**src/rtl/fetch_unit.sv**
```systemverilog
// Instruction fetch unit: two-state FETCH/EXEC sequencer that requests one word at a time
// from instruction memory, holds it for the decoder and resolves the next PC.
module fetch_unit #(
    parameter logic [31:0] RESET_PC = 32'h0040_0000
) (
    input  logic        clk,
    input  logic        reset,
    output logic        imem_req,
    output logic [31:0] imem_addr,
    input  logic        imem_ack,
    input  logic [31:0] imem_rdata,
    output logic [31:0] instr,
    output logic        instr_valid,
    output logic [31:0] pc,
    output logic [31:0] pc_plus4,
    input  logic        stall,
    input  logic        Jump,
    input  logic        JumpReg,
    input  logic        Branch,
    input  logic        branch_taken,
    input  logic [31:0] jr_target
);

    typedef enum logic [0:0] {StFetch, StExec} state_e;

    state_e      state_q, state_d;
    logic [31:0] pc_q, pc_d;
    logic [31:0] instr_q, instr_d;
    logic [31:0] branch_off;
    logic [31:0] next_pc_raw;
    logic [31:0] next_pc;

    assign pc_plus4 = pc_q + 32'd4;

    // Priority: JR over J over taken branch; result is always word aligned.
    always_comb begin
        branch_off = {{14{instr_q[15]}}, instr_q[15:0], 2'b00};
        if (JumpReg) begin
            next_pc_raw = jr_target;
        end else if (Jump) begin
            next_pc_raw = {pc_plus4[31:28], instr_q[25:0], 2'b00};
        end else if (Branch && branch_taken) begin
            next_pc_raw = pc_plus4 + branch_off;
        end else begin
            next_pc_raw = pc_plus4;
        end
        next_pc = {next_pc_raw[31:2], 2'b00};
    end

    always_comb begin
        state_d = state_q;
        pc_d    = pc_q;
        instr_d = instr_q;
        case (state_q)
            StFetch: begin
                if (imem_ack) begin
                    instr_d = imem_rdata;
                    state_d = StExec;
                end
            end
            StExec: begin
                if (!stall) begin
                    pc_d    = next_pc;
                    state_d = StFetch;
                end
            end
            default: state_d = StFetch;
        endcase
    end

    always_ff @(posedge clk or posedge reset) begin
        if (reset) begin
            state_q <= StFetch;
            pc_q    <= RESET_PC;
            instr_q <= 32'd0;
        end else begin
            state_q <= state_d;
            pc_q    <= pc_d;
            instr_q <= instr_d;
        end
    end

    // Request is masked while reset is held so an abandoned fetch is dropped at once.
    assign imem_req    = (state_q == StFetch) && !reset;
    assign imem_addr   = pc_q;
    assign instr       = instr_q;
    assign instr_valid = (state_q == StExec);
    assign pc          = pc_q;

endmodule

```
**config.mk**
```make
export PLATFORM = ihp-sg13g2
export DESIGN_NAME = fetch_unit
export DESIGN_NICKNAME = d
export VERILOG_FILES = /design/src/rtl/fetch_unit.sv
export SDC_FILE = /design/constraint.sdc
export NUM_CORES = 1
export LEC_CHECK = 0
export BUFFER_PORTS_ARGS = -buffer_cell sg13g2_buf_2
export CAP_MARGIN = 10
export CORE_ASPECT_RATIO = 1.25
export CORE_MARGIN = 24
export CORE_UTILIZATION = 50
export CTS_CLUSTER_SIZE = 8
export DETAILED_ROUTE_END_ITERATION = 8
export HOLD_SLACK_MARGIN = 0.05
export PLACE_DENSITY = 0.77
export SYNTH_ARGS = -nofsm -noshare
export SYNTH_HDL_FRONTEND = slang
export SYNTH_SLANG_ARGS = --single-unit
export TNS_END_PERCENT = 30
```
**constraint.sdc**
```tcl
create_clock -name clk -period 2.9 [get_ports clk]
set_input_delay 0.29 -clock clk [delete_from_list [all_inputs] [get_ports clk]]
set_output_delay 0.29 -clock clk [all_outputs]
set_load 0.1 [all_outputs]
```
**ihp-sg13g2_excerpts/config.mk**
```make
# From ihp-sg13g2/config.mk (excerpt)
# The design's config.mk overrides what is set with ?=.
export DONT_USE_CELLS += \
sg13g2_lgcp_1 \
sg13g2_sighold \
sg13g2_slgcp_1 \
sg13g2_dfrbp_2
export MIN_ROUTING_LAYER    ?= Metal2
export MAX_ROUTING_LAYER    ?= Metal5
```
**ihp-sg13g2_excerpts/tech.lef**
```lef
# From ihp-sg13g2/lef/sg13g2_tech.lef (excerpt)
LAYER Metal2
  TYPE ROUTING ;
  DIRECTION VERTICAL ;
  PITCH 0.48 ;
  WIDTH 0.20 ;
END Metal2
LAYER Metal3
  TYPE ROUTING ;
  DIRECTION HORIZONTAL ;
  PITCH 0.42 ;
  WIDTH 0.20 ;
END Metal3
LAYER Metal4
  TYPE ROUTING ;
  DIRECTION VERTICAL ;
  PITCH 0.48 ;
  WIDTH 0.20 ;
END Metal4
LAYER Metal5
  TYPE ROUTING ;
  DIRECTION HORIZONTAL ;
  PITCH 0.42 ;
  WIDTH 0.20 ;
END Metal5
# From ihp-sg13g2/lef/sg13g2_stdcell.lef (excerpt)
SITE CoreSite
  CLASS CORE ;
  SIZE 0.48 BY 3.78 ;
END CoreSite
```
**ihp-sg13g2_excerpts/setRC.tcl**
```tcl
# From ihp-sg13g2/setRC.tcl (excerpt)
# Resistance in kohm and capacitance in pF, per um of wire. Final timing uses extracted values instead.
set_layer_rc -layer Metal2 -resistance 2.53519E-03 -capacitance 1.69121E-04
set_layer_rc -layer Metal3 -resistance 1.54329E-03 -capacitance 1.82832E-04
set_layer_rc -layer Metal4 -resistance 6.31424E-04 -capacitance 1.66454E-04
set_layer_rc -layer Metal5 -resistance 6.84051E-04 -capacitance 8.57431E-05
set_wire_rc -signal -resistance 2.07259E-03 -capacitance 1.73072E-04
set_wire_rc -clock -resistance 2.48603E-03 -capacitance 1.44812E-04
```
**ihp-sg13g2_excerpts/cells.lib**
```liberty
/* Excerpt of the cell library that the flow read, with its values unchanged. Cells: for some kinds
   of gate, the type with the most instances after synthesis of the first run. Some cells of the
   worst setup path after synthesis of the first run are included. Delay tables are given for some
   arcs of that path, cut to the rows and columns near its slews and loads. Other cells, attributes
   and tables are omitted. */
/* ihp-sg13g2/lib/sg13g2_stdcell_typ_1p20V_25C.lib */
library (sg13g2_stdcell_typ_1p20V_25C) {
  delay_model : table_lookup;
  capacitive_load_unit (1,pf);
  leakage_power_unit : "1pW";
  time_unit : "1ns";
  voltage_unit : "1V";
  input_threshold_pct_fall : 50;
  input_threshold_pct_rise : 50;
  nom_temperature : 25;
  nom_voltage : 1.2;
  output_threshold_pct_fall : 50;
  output_threshold_pct_rise : 50;
  slew_lower_threshold_pct_fall : 20;
  slew_lower_threshold_pct_rise : 20;
  slew_upper_threshold_pct_fall : 80;
  slew_upper_threshold_pct_rise : 80;
  operating_conditions (sg13g2_stdcell_typ_1p20V_25C) {
    process : 1;
    temperature : 25;
    voltage : 1.2;
  }
  lu_table_template (TIMING_DELAY_7x7ds1) {
    variable_1 : input_net_transition;
    variable_2 : total_output_net_capacitance;
  }
  cell (sg13g2_and2_1) {
    area : 9.072;
    pin (X) {
      direction : "output";
      function : "(A*B)";
      timing () {
        related_pin : "B";
        timing_sense : positive_unate;
        timing_type : combinational;
        cell_rise (TIMING_DELAY_7x7ds1) {
          index_1 ("0.0966, 0.174");
          index_2 ("0.001, 0.0234");
          values ( \
            "0.101782, 0.171414", \
            "0.12286, 0.19369" \
          );
        }
      }
    }
    pin (A) {
      direction : "input";
      capacitance : 0.00254256;
    }
    pin (B) {
      direction : "input";
      capacitance : 0.00253612;
    }
  }
  cell (sg13g2_buf_1) {
    area : 7.2576;
    cell_leakage_power : 110.317;
    pin (X) {
      direction : "output";
      function : "A";
    }
    pin (A) {
      direction : "input";
      capacitance : 0.00226339;
    }
  }
  cell (sg13g2_buf_2) {
    area : 9.072;
    pin (X) {
      direction : "output";
      function : "A";
      timing () {
        related_pin : "A";
        timing_sense : positive_unate;
        timing_type : combinational;
        cell_fall (TIMING_DELAY_7x7ds1) {
          index_1 ("0.0186, 0.0966");
          index_2 ("0.001, 0.0468, 0.078");
          values ( \
            "0.0610477, 0.122568, 0.157706", \
            "0.0973287, 0.160149, 0.195372" \
          );
        }
      }
    }
    pin (A) {
      direction : "input";
      capacitance : 0.00261926;
    }
  }
  cell (sg13g2_dfrbpq_1) {
    area : 48.9888;
    cell_leakage_power : 510.516;
    pin (Q) {
      direction : "output";
      function : "IQ";
    }
    pin (CLK) {
      direction : "input";
      capacitance : 0.00276968;
    }
    pin (D) {
      direction : "input";
      capacitance : 0.00141962;
    }
    pin (RESET_B) {
      direction : "input";
      capacitance : 0.00508666;
    }
    ff (IQ,IQN) {
      clear : "RESET_B'";
      clocked_on : "CLK";
      next_state : "D";
    }
  }
  cell (sg13g2_mux2_1) {
    area : 18.144;
    pin (X) {
      direction : "output";
      function : "(!S*A0)+(S*A1)";
      timing () {
        related_pin : "A0";
        timing_sense : positive_unate;
        timing_type : combinational;
        cell_fall (TIMING_DELAY_7x7ds1) {
          index_1 ("0.0966, 0.174");
          index_2 ("0.001, 0.0234");
          values ( \
            "0.128783, 0.204304", \
            "0.152721, 0.23051" \
          );
        }
      }
    }
    pin (A0) {
      direction : "input";
      capacitance : 0.00278055;
    }
    pin (A1) {
      direction : "input";
      capacitance : 0.00288461;
    }
    pin (S) {
      direction : "input";
      capacitance : 0.00505031;
    }
  }
  cell (sg13g2_nand2_1) {
    area : 7.2576;
    cell_leakage_power : 81.2456;
    pin (Y) {
      direction : "output";
      function : "!(A*B)";
    }
    pin (A) {
      direction : "input";
      capacitance : 0.00288593;
    }
    pin (B) {
      direction : "input";
      capacitance : 0.00297812;
    }
  }
  cell (sg13g2_nand3b_1) {
    area : 12.7008;
    pin (Y) {
      direction : "output";
      function : "!(!A_N*B*C)";
      timing () {
        related_pin : "A_N";
        timing_sense : positive_unate;
        timing_type : combinational;
        cell_rise (TIMING_DELAY_7x7ds1) {
          index_1 ("0.0966, 0.174");
          index_2 ("0.001, 0.0234");
          values ( \
            "0.088347, 0.153572", \
            "0.109583, 0.17525" \
          );
        }
      }
    }
    pin (A_N) {
      direction : "input";
      capacitance : 0.00222256;
    }
    pin (B) {
      direction : "input";
      capacitance : 0.00297309;
    }
    pin (C) {
      direction : "input";
      capacitance : 0.00298984;
    }
  }
  cell (sg13g2_nor3_1) {
    area : 9.072;
    pin (Y) {
      direction : "output";
      function : "!(A+B+C)";
      timing () {
        related_pin : "C";
        timing_sense : negative_unate;
        timing_type : combinational;
        cell_rise (TIMING_DELAY_7x7ds1) {
          index_1 ("0.0186, 0.0966");
          index_2 ("0.001, 0.0234");
          values ( \
            "0.05497, 0.255903", \
            "0.079928, 0.28532" \
          );
        }
      }
    }
    pin (A) {
      direction : "input";
      capacitance : 0.00301098;
    }
    pin (B) {
      direction : "input";
      capacitance : 0.00302226;
    }
    pin (C) {
      direction : "input";
      capacitance : 0.00289876;
    }
  }
  cell (sg13g2_o21ai_1) {
    area : 9.072;
    cell_leakage_power : 126.64;
    pin (Y) {
      direction : "output";
      function : "!((A1+A2)*B1)";
    }
    pin (A1) {
      direction : "input";
      capacitance : 0.00337155;
    }
    pin (A2) {
      direction : "input";
      capacitance : 0.0033406;
    }
    pin (B1) {
      direction : "input";
      capacitance : 0.00320963;
    }
  }
  cell (sg13g2_or3_1) {
    area : 12.7008;
    pin (X) {
      direction : "output";
      function : "(A+B+C)";
      timing () {
        related_pin : "A";
        timing_sense : positive_unate;
        timing_type : combinational;
        cell_fall (TIMING_DELAY_7x7ds1) {
          index_1 ("0.0186, 0.0966");
          index_2 ("0.001, 0.0234, 0.039");
          values ( \
            "0.132965, 0.207909, 0.245782", \
            "0.159973, 0.235072, 0.273302" \
          );
        }
      }
    }
    pin (A) {
      direction : "input";
      capacitance : 0.00259423;
    }
    pin (B) {
      direction : "input";
      capacitance : 0.00252763;
    }
    pin (C) {
      direction : "input";
      capacitance : 0.00240308;
    }
  }
}
```
### The excerpt's cells in the synthesized netlist of the first run

Cells by type:

| cell type | number | area of all instances (sq um) |
|---|---|---|
| buf_1 | 107 | 776.6 |
| o21ai_1 | 97 | 880.0 |
| nand2_1 | 79 | 573.4 |
| dfrbpq_1 | 63 | 3,086.3 |
| mux2_1 | 49 | 889.1 |
| nor3_1 | 33 | 299.4 |
| and2_1 | 18 | 163.3 |
| nand3b_1 | 12 | 152.4 |
| buf_2 | 11 | 99.8 |
| or3_1 | 7 | 88.9 |
| types not in the excerpt (25) | 393 | 4,010.8 |
| all cells | 869 | 11,019.8 |

### Slew, load and delay along the worst setup path after synthesis of the first run

Ideal clock, no wire load.

| launch | value |
|---|---|
| kind | register -> register |
| launch clock arrival | 0.0000 ns |

Arc by arc:

| cell type | timing arc | edge in and out | input transition (ns) | fanout | load (pF) | cell delay (ns) | arrival at the output (ns) |
|---|---|---|---|---|---|---|---|
| dfrbpq_1 | CLK -> Q | rise -> rise | 0.0000 | 3 | 0.1110 | 0.4555 | 0.4555 |
| buf_8 | A -> X | rise -> rise | 0.4543 | 8 | 0.0288 | 0.1861 | 0.6416 |
| nand4_1 | D -> Y | rise -> fall | 0.0464 | 1 | 0.0036 | 0.1125 | 0.7542 |
| buf_4 | A -> X | fall -> fall | 0.1325 | 9 | 0.0314 | 0.1330 | 0.8872 |
| or4_1 | B -> X | fall -> fall | 0.0422 | 1 | 0.0026 | 0.1954 | 1.0826 |
| buf_2 | A -> X | fall -> fall | 0.0422 | 8 | 0.0262 | 0.1061 | 1.1888 |
| or3_1 | A -> X | fall -> fall | 0.0527 | 1 | 0.0026 | 0.1500 | 1.3388 |
| buf_2 | A -> X | fall -> fall | 0.0351 | 7 | 0.0245 | 0.1004 | 1.4392 |
| nor3_2 | A -> Y | fall -> rise | 0.0500 | 3 | 0.0108 | 0.1239 | 1.5631 |
| and2_1 | B -> X | rise -> rise | 0.1177 | 2 | 0.0082 | 0.1301 | 1.6932 |
| nand3_1 | C -> Y | rise -> fall | 0.0600 | 4 | 0.0137 | 0.1490 | 1.8422 |
| xnor2_1 | B -> Y | fall -> rise | 0.1903 | 3 | 0.1056 | 0.7333 | 2.5755 |
| nand3b_1 | C -> Y | rise -> fall | 0.8817 | 1 | 0.0027 | 0.1899 | 2.7654 |
| mux2_1 | A0 -> X | fall -> fall | 0.1566 | 2 | 0.0057 | 0.1635 | 2.9289 |
| nor3_1 | C -> Y | fall -> rise | 0.0467 | 1 | 0.0022 | 0.0753 | 3.0042 |
| nand3b_1 | A_N -> Y | rise -> rise | 0.1465 | 1 | 0.0014 | 0.1032 | 3.1074 |

| at the end point | value |
|---|---|
| arrival time | 3.1074 ns |
| required time | 2.7743 ns |
| path slack | -0.3331 ns |

==> metrics, run 1 <==
failing checks=max-fanout violations; HP Class=primary input to register; Cell Area, Placed=12470 µm²; flop2flop setup slack=260 ps; CTS tree=built; routed vias/inst=6.394; Cell Chain, Critical Path=nand4_1 > buf_2 > or4_1 > or3_1 > nor3_2 > nand2_2 > nor2_1 > and2_1 > nand2_1 > xnor2_1 > buf_8; R2R depth=11; most common cell in the netlist=buf_1; ANT nets after route=0; Post-Syn Area=roughly 11000 µm²; Min Hold Slack=152.6 ps; DR iter-0 viols=522; status=finished with violations; Peak VDD IR=0.02071 V; total gr overflow=0; max_slew headroom=83.08%; crit path time final=~2700 ps; fraction of the mapped netlist area in simple logic gates=27.91%; number of global-route vias before repair=between 6k and 7k; layout cell share with drive strength beyond 1=21.27%; Hold Path End=instr[11]; CP peak stage delay=approximately 260 ps; part of the cycle the worst path needs=93.02%; HP Start=imem_rdata[11]; Die Height=214.0 µm; Final Max Tran Viols=0; diodes inserted=0; Yosys top cell area share=around 28%; leak pwr=588.9 nW; cell taking the most area after synthesis=dfrbpq_1; Seq/Total Area, Yosys=28.01%; Max-cap violations=0; largest family of logic cells by synthesized area=simple AND/OR/NAND/NOR gates; Post-synth top cells=buf_1 (107), o21ai_1 (97), nand2_1 (79); GP Congestion=0.5795; DP Wirelength=26080 µm; IO Pins=202; Die ar.=about 39000 µm²; Synth area leaders=dfrbpq_1 (28%), mux2_1 (8.1%), o21ai_1 (8.0%); antenna violations before repair=0; crit end category=primary output; Setup-failing EPs final=0; Reg-to-Reg End=imem_addr[28]; Port Buf Inserts=193; vias after detailed routing=6765; crit path DAT=2410 ps; Yosys reg bits=63; Synth Flop Type=dfrbpq_1; DRC viols=0; Worst Path Buf+Inv=2; critical path fanouts, max=8; slowest CP cell=dfrbpq_1; clk_skew=slightly above 9 ps; Top delay family on crit path=simple AND/OR/NAND/NOR gates; Overall Global Routing Usage=~11%; final hold violation count=0; H-Tree Depth=4; clock-pin slew on the worst setup and hold paths=~30 ps; r2r startpoint=imem_addr[5]; drt first pass iters=4; Pwr Density=about 470 nW/µm²; first-pass GRT wire length=47250 µm; mean area per synthesized cell=12.68 µm²; worst skew pair latency=about 300 ps; row count=43; Final nets=1131; cell area after layout=around 13000 µm²; RSZ-0062 raised after global routing=no; max-fanout violation count=1; Fillers=roughly 1.2k; root buf cell=buf_8; Tapcells=0; worst slew pin tran=424.2 ps; XOR/XNOR share of the synthesized area=4.874%; Synth-to-Final Area Change=20.58%; hold path depth=3; count of different cell masters after synthesis=35; CP Depth=11; Longest Clk Path Bufs=2; Critical Path Start Type=register; Yosys Warn Count=1; post-DR wirelength/cell=between 20 and 30 µm; Post-Route WL=31680 µm; pin count of the biggest net entering global routing=17; CTS Buf Count=17; Core Area=21530 µm²; DIE WIDTH=180.8 µm; post-synthesis mux area share=~8.4%; Mapped Cells=869; Initial Util=between 50% and 60%; Fmax=between 300 and 400 MHz; CTS Sinks=63; Data required, critical path=2610 ps; complex-gate fraction of the synthesized area=19.06%; Setup CP Type=register to primary output
==> how the worst max path moves through the flow <==
stage,from,endpoint,slack (ps)
6_report,imem_addr[6],pc_plus4[31],200
5_1_grt,imem_addr[5],imem_addr[28],1
4_1_cts,imem_addr[6],pc_plus4[31],30
3_5_place_dp,imem_addr[6],imem_addr[22],290
3_3_place_gp,imem_addr[5],imem_addr[22],360
2_1_floorplan,imem_addr[4],imem_addr[31],-270
==> stage by stage <==
step	util [%]	std cells	setup TNS, ps	total power [mW]	setup slack, ps
finish	61.71	1058	0	6.185	202.3
CTS	61.44	1052	0	6.194	26.63
detailed placement	57.91	1034	0	5.024	290.2
floorplan	-	874	-2199	4.398	-268.4
global placement	57.91	1034	0	4.984	363.2
global route	61.71	1058	0	6.435	1.371
==> power by group <==
group	switching [mW]	internal, mW	total [mW]
combinational	2.59	0.811	3.40
sequential	0.183	1.45	1.63
clock	0.325	0.825	1.15
total	3.10	3.08	6.18
==> metal layers <==
layer | GRT usage, % | wire length [µm] | vias to the layer above
Metal3 | 15.60 | 13290 | 273
Metal5 | 0 | 31 | -
Metal1 | - | - | 3424
Metal2 | 29.20 | 16590 | 3064
Metal4 | 0.1290 | 1760 | 4
==> cells by family after synthesis <==
logic type / Yosys count
muxes: 50
DFF: 63
and+or+nand+nor: 335
buffers and inverters: 175
AOI/OAI and AO/OA: 208
xor gates and xnor gates: 37
other: 1
==> state kept, by name, summed over array words and instances (netlist names) <==
signal / count
imem_addr: 30
instr: 32
instr_valid: 1
==> worst min-delay path, delay by kind of cell <==
kind | cells | cell delay, ps
buf+inv | 1 | 60
simple gates | 1 | 30
compound gates | 1 | 30
==> cell type report <==
cell class / instances / area [µm²] / share of cell area [%]
Tie cell: 6 / 43.55 / 0.3277
Timing Repair Buffer: 290 / 2475 / 18.62
Multi-Input combinational cell: 630 / 6652 / 50.05
Inverter: 51 / 277.6 / 2.089
Clock buffer: 17 / 749.3 / 5.639
Sequential cell: 63 / 3086 / 23.22
Clock inverter: 1 / 5.443 / 0.04096
==> timing repair <==
action,in CTS,in global routing
resized for setup,1,3
cloned,0,0
setup endpoints to repair,1,5
hold buffers,0,0
setup buffers,0,6
pin swaps,0,3
==> placed cells by master, fill, tap and decap left out, types with 12 or more instances in the layout <==
cell type,netlist,layout
nor4_1,16,16
a21oi_1,54,54
a221oi_1,23,23
inv_1,51,52
dfrbpq_1,63,63
and2_1,18,18
buf_2,11,195
nand4_1,13,13
nand3b_1,12,12
mux2_1,49,49
nand2_1,79,78
buf_1,107,94
or2_1,12,12
nor2_1,58,58
nor3_1,33,32
o21ai_1,97,97
nand3_1,36,36
buf_16,0,16
xnor2_1,28,28
a22oi_1,23,23
(Power assumes the default switching activity.)
==> run 2, diff against run 1 <==
MAX_ROUTING_LAYER = Metal4   (was not set)
SLEW_MARGIN = 10   (was not set)
==> metrics, run 2 (synthesis results as in run 1) <==
Final nets=1131 (unchanged); Max-cap violations=0 (unchanged); first-pass GRT wire length=47390 µm (was 47250 µm); Die ar.=38690 µm² (unchanged); DRC viols=0 (unchanged); critical path fanouts, max=8 (unchanged); diodes inserted=0 (unchanged); RSZ-0062 raised after global routing=yes (was no); setup slack at placement=290.2 ps (unchanged); leak pwr=588.1 nW (was 588.9 nW); Pint=3.085 mW (about the same); Final Max Tran Viols=0 (unchanged); clk_skew=13.51 ps (was 9.262 ps); root buf cell=buf_8 (unchanged); DIE WIDTH=180.8 µm (unchanged); total gr overflow=0 (unchanged); row count=43 (unchanged); Final Power=6.182 mW (was 6.185 mW); Metal3 wire length=13270 µm (was 13290 µm); worst skew pair latency=300 ps (about the same); Fmax=368.9 MHz (was 370.7 MHz); worst slew pin tran=408.0 ps (was 424.2 ps); Core Area=21530 µm² (unchanged); CTS Buf Count=17 (unchanged); clock-pin slew on the worst setup and hold paths=30 ps (about the same); layout cell share with drive strength beyond 1=21.27% (unchanged); crit path DAT=2420 ps (was 2410 ps); Pwr Density=465.2 nW/µm² (was 465.4 nW/µm²); Worst Path Buf+Inv=2 (unchanged); Tapcells=0 (unchanged); clock share of power=18.6% (about the same); commonest non-fill, non-tap cell in the layout=buf_2 (unchanged); Overall Global Routing Usage=15.06% (was 10.80%); Longest Clk Path Bufs=2 (unchanged); DP Wirelength=26080 µm (unchanged); Min Hold Slack=151.9 ps (was 152.6 ps); max-fanout violation count=1 (unchanged); Flop pwr share=26.4% (about the same); post-route setup slack=189.3 ps (was 202.3 ps); antenna violations before repair=0 (unchanged); hold_buf cts=0 (unchanged); H-Tree Depth=4 (unchanged); vias after detailed routing=6757 (was 6765); Initial Util=51.18% (unchanged); max reg flops=32 (unchanged); Data required, critical path=2610 ps (about the same); Setup-failing EPs final=0 (unchanged); pin count of the biggest net entering global routing=17 (unchanged); HP Class=primary input to register (unchanged); DR iter-0 viols=533 (was 522); Critical Path Start Type=register (unchanged); slowest CP cell=or4_1 (was dfrbpq_1); Synth-to-Final Area Change=20.58% (unchanged); number of global-route vias before repair=6470 (was 6444); post-DR wirelength/cell=29.92 µm (was 29.94 µm); routed vias/inst=6.387 (was 6.394); Setup CP Type=register to primary output (unchanged); GP Congestion=0.7246 (was 0.5795); IO Pins=202 (unchanged); ANT nets after route=0 (unchanged); final hold violation count=0 (unchanged); Die Height=214.0 µm (unchanged); max_slew headroom=83.73% (was 83.08%); part of the cycle the worst path needs=93.47% (was 93.02%); Combinational Power Share=55.0% (about the same); Top delay family on crit path=simple AND/OR/NAND/NOR gates (unchanged); switching share of total power=50.09% (was 50.11%); Port Buf Inserts=193 (unchanged); crit path time final=2711 ps (was 2698 ps); Metal2 WL=16510 µm (was 16590 µm); CP peak stage delay=270 ps (was 260 ps); CTS tree=built (unchanged); failing checks=max-fanout violations (unchanged); Peak VDD IR=0.02066 V (was 0.02071 V); WL Metal4=1876 µm (was 1760 µm); crit end category=primary output (unchanged); drt first pass iters=6 (was 4); status=finished with violations (unchanged); NetSw=3.097 mW (was 3.099 mW); Cell Chain, Critical Path=nand4_1 > buf_2 > or4_1 > or3_1 > nor3_2 > nand2_2 > nor2_1 > and2_1 > nand2_1 > xnor2_1 > buf_8 (unchanged); CTS Sinks=63 (unchanged); Post-Route WL=31650 µm (was 31680 µm); commonest cells after routing, fill and taps aside=buf_2 (195), o21ai_1 (97), buf_1 (94), nand2_1 (78), dfrbpq_1 (63) (unchanged)
[run 2: cell counts in the layout (fill, tap and decap cells not counted)]
No cell type changed its count.
[run 2: per-layer routing]
| layer | up-vias | part of all wire (%) | track usage, % |
|---|---|---|---|
| Metal3 | 313 | 42 | 15.70 |
| Metal5 | - | 0 | - |
| Metal2 | 3022 | 52 | 29.14 |
| Metal1 | 3422 | - | - |
| Metal4 | 0 | 5.9 | 0.1172 |
[run 2: path summary, 6_finish.rpt]
kind	from	slack, ps	endpoint	cells after the start
worst max-delay path	imem_addr[6]	190	pc_plus4[31]	11
worst min-delay path	imem_rdata[5]	150	instr[5]	3
worst max register to register	imem_addr[5]	230	imem_addr[28]	11
worst min register to register	instr[23]	310	instr[23]	2
max in group asynchronous	reset	1740	imem_addr[13]	5
min in group asynchronous	reset	400	imem_addr[26]	2
[run 2: power by group through the flow]
stage / Clock [mW] / Sequential, mW / Combinational [mW]
5_1_grt: 1.20 / 1.66 / 3.57
2_1_floorplan: 0 / 2.28 / 2.12
3_5_place_dp: 0 / 1.64 / 3.39
3_3_place_gp: 0 / 1.64 / 3.35
6_report: 1.15 / 1.63 / 3.40
4_1_cts: 1.16 / 1.63 / 3.40
[run 2: cell type report]
cell class / instances / area (µm²)
Clock inverter: 1 / 5.443
Timing Repair Buffer: 290 / 2475
Inverter: 51 / 277.6
Clock buffer: 17 / 749.3
Sequential cell: 63 / 3086
Multi-Input combinational cell: 630 / 6652
Fill cell: 1204 / 8245
Tie cell: 6 / 43.55
[run 2: what timing repair did]
action,4_1_cts,5_1_grt
setup buffers,0,6
pin swaps,0,3
gates resized for setup,1,3
setup endpoints to repair,1,5
[run 2: stage by stage]
step / cell area (µm²) / setup TNS [ps] / std cells / util, %
final: 13290 / 0 / 1058 / 61.71
after global routing: 13290 / -17.03 / 1058 / 61.71
after CTS: 13230 / 0 / 1052 / 61.44
after detailed placement: 12470 / 0 / 1034 / 57.91
after global placement: 12470 / 0 / 1034 / 57.91
after floorplan: 11090 / -2199 / 874 / -
[run 2: worst reg2reg max path, stage by stage, from the launching register on]
cell and delay, ps:
dfrbpq_1 250, buf_1 180, and4_1 240, nand4_1 340
mux2_1 200, a221oi_1 270, nand3b_1 280, a21oi_2 240
mux2_1 230, and3_1 110, o21ai_1 100, nand3b_1 100
==> run 3, diff against run 2 <==
GPL_TIMING_DRIVEN = 0   (was not set)
RECOVER_POWER = 100   (was not set)
==> metrics, run 3 (synthesis results as in run 1) <==
status=finished with violations (unchanged); failing checks=max-fanout violations (unchanged); Fillers=1236 (was 1204); part of the cycle the worst path needs=97.12% (was 93.47%); Pwr Density=451.5 nW/µm² (was 465.2 nW/µm²); Post-Route WL=37260 µm (was 31650 µm); Core Util, Final=65.23% (was 61.71%); max reg flops=32 (unchanged); post-DR wirelength/cell=31.93 µm (was 29.92 µm); vias after detailed routing=7777 (was 6757); NetSw=3.208 mW (was 3.097 mW); DR iter-0 viols=630 (was 533); row count=43 (unchanged); H-Tree Depth=4 (unchanged); DP Wirelength=29890 µm (was 26080 µm); DIE WIDTH=180.8 µm (unchanged); crit path time final=2816 ps (was 2711 ps); setup slack at placement=-103.1 ps (was 290.2 ps); critical path fanouts, max=8 (unchanged); Cell Count Post-Placement=1126 (was 1034); Synth-to-Final Area Change=27.45% (was 20.58%); diodes inserted=0 (unchanged); final hold violation count=0 (unchanged); first-pass GRT wire length=53800 µm (was 47390 µm); layout cell share with drive strength beyond 1=12.43% (was 21.27%); commonest cells after routing, fill and taps aside=buf_1 (285), buf_2 (105), o21ai_1 (97), nand2_1 (78), dfrbpq_1 (63) (was buf_2 (195), o21ai_1 (97), buf_1 (94), nand2_1 (78), dfrbpq_1 (63)); Fmax=355.1 MHz (was 368.9 MHz); Top delay family on crit path=buffers and inverters (was simple AND/OR/NAND/NOR gates); Longest Clk Path Bufs=2 (unchanged); worst skew pair latency=300 ps (about the same); Data required, critical path=3080 ps (was 2610 ps); slowest CP cell=dfrbpq_1 (was or4_1); Combinational Power Share=56.7% (was 55.0%); Non-Filler Instances=1167 (was 1058); worst slew pin tran=555.1 ps (was 408.0 ps); Final Power=6.341 mW (was 6.182 mW); CTS tree=built (unchanged); Final Max Tran Viols=0 (unchanged); Cell Area, Placed=13270 µm² (was 12470 µm²); clock share of power=18.5% (was 18.6%); cell area after layout=14050 µm² (was 13290 µm²); Pint=3.133 mW (was 3.085 mW); Worst Path Buf+Inv=8 (was 2); Peak VDD IR=0.007120 V (was 0.02066 V); DRC viols=0 (unchanged); Overall Global Routing Usage=17.60% (was 15.06%); number of global-route vias before repair=7075 (was 6470); clk_skew=7.861 ps (was 13.51 ps); IO Pins=202 (unchanged); crit end category=register (was primary output); routed vias/inst=6.664 (was 6.387); Cell Chain, Critical Path=buf_2 > buf_2 > buf_1 > o21ai_1 > nand3b_1 > a21oi_1 > nor4_2 > buf_2 > a221oi_1 > buf_2 > buf_2 > nand3b_1 > buf_1 > a21oi_2 > nor3_2 > buf_1 > mux2_1 > nor3_2 > nand3b_1 (was nand4_1 > buf_2 > or4_1 > or3_1 > nor3_2 > nand2_2 > nor2_1 > and2_1 > nand2_1 > xnor2_1 > buf_8); antenna violations before repair=0 (unchanged); post-route setup slack=83.66 ps (was 189.3 ps); CP peak stage delay=200 ps (was 270 ps); GP Congestion=0.7119 (was 0.7246); leak pwr=535.5 nW (was 588.1 nW); total gr overflow=0 (unchanged); Initial Util=51.18% (unchanged); Core Area=21530 µm² (unchanged); root buf cell=buf_8 (unchanged); Min Hold Slack=150.6 ps (was 151.9 ps); CTS Sinks=63 (unchanged); Flop pwr share=24.9% (was 26.4%); Die Height=214.0 µm (unchanged); Port Buf Inserts=192 (was 193); crit path DAT=2990 ps (was 2420 ps); Tapcells=0 (unchanged); max-fanout violation count=1 (unchanged); Setup-failing EPs final=0 (unchanged); hold_buf cts=0 (unchanged); pin count of the biggest net entering global routing=17 (unchanged); Setup CP Type=register to register (was register to primary output); commonest non-fill, non-tap cell in the layout=buf_1 (was buf_2); drt first pass iters=7 (was 6); Max-cap violations=0 (unchanged); CTS Buf Count=17 (unchanged); Critical Path Start Type=register (unchanged); Die ar.=38690 µm² (unchanged); clock-pin slew on the worst setup and hold paths=30 ps (about the same); Total Neg Setup Slack=0 ps (unchanged); Crit path top cell by count=buf_2; HP Class=primary input to register (unchanged); max_slew headroom=77.86% (was 83.73%); Final nets=1240 (was 1131); ANT nets after route=0 (unchanged); switching share of total power=50.59% (was 50.09%)
## run 3: timing repair
action / in CTS / in global routing
resized for setup: 4 / 5
hold endpoints to repair: 0 / 0
setup buffers: 4 / 20
setup endpoints to repair: 13 / 17
pin swaps: 7 / 12
cloned: 0 / 0
## run 3: power groups by stage
stage          logic (mW)  clock network (mW)  registers (mW)
2_1_floorplan        2.12                   0            2.28
3_3_place_gp         3.53                   0            1.58
3_5_place_dp         3.61                   0            1.59
4_1_cts              3.64                1.18            1.58
5_1_grt              3.77                1.21            1.60
6_report             3.59                1.17            1.58
## run 3: layout make-up
cell class | instances | area [µm²] | share of cell area [%]
Timing Repair Buffer | 276 | 2194 | 15.62
Inverter | 51 | 277.6 | 1.976
Clock inverter | 1 | 5.443 | 0.03875
Tie cell | 6 | 43.55 | 0.3100
Clock buffer | 17 | 749.3 | 5.335
Multi-Input combinational cell | 630 | 6659 | 47.41
Buffer | 123 | 1031 | 7.338
Sequential cell | 63 | 3086 | 21.97
## run 3: per-layer routing
metal	up-vias	wire, µm	GRT usage (%)
Metal4	0	4442	1.606
Metal1	3644	-	-
Metal3	567	15400	18.13
Metal5	-	0	-
Metal2	3566	17410	32.88
## run 3: path summary, 6_finish.rpt
path / start / endpoint / slack [ps] / cells past startpoint
setup / recovery: imem_addr[2] / imem_addr[31] / 80 / 19
hold / removal: imem_rdata[2] / instr[2] / 150 / 3
setup reg to reg: imem_addr[2] / imem_addr[31] / 80 / 19
hold reg to reg: instr[30] / instr[30] / 320 / 1
max in group asynchronous: reset / instr[4] / 1750 / 5
min in group asynchronous: reset / instr[15] / 480 / 3
## run 3: tightest hold or removal path, delay by kind of cell
kind / cells / cell delay (ps)
simple gates: 1 / 30
compound gates: 1 / 40
buf+inv: 1 / 60
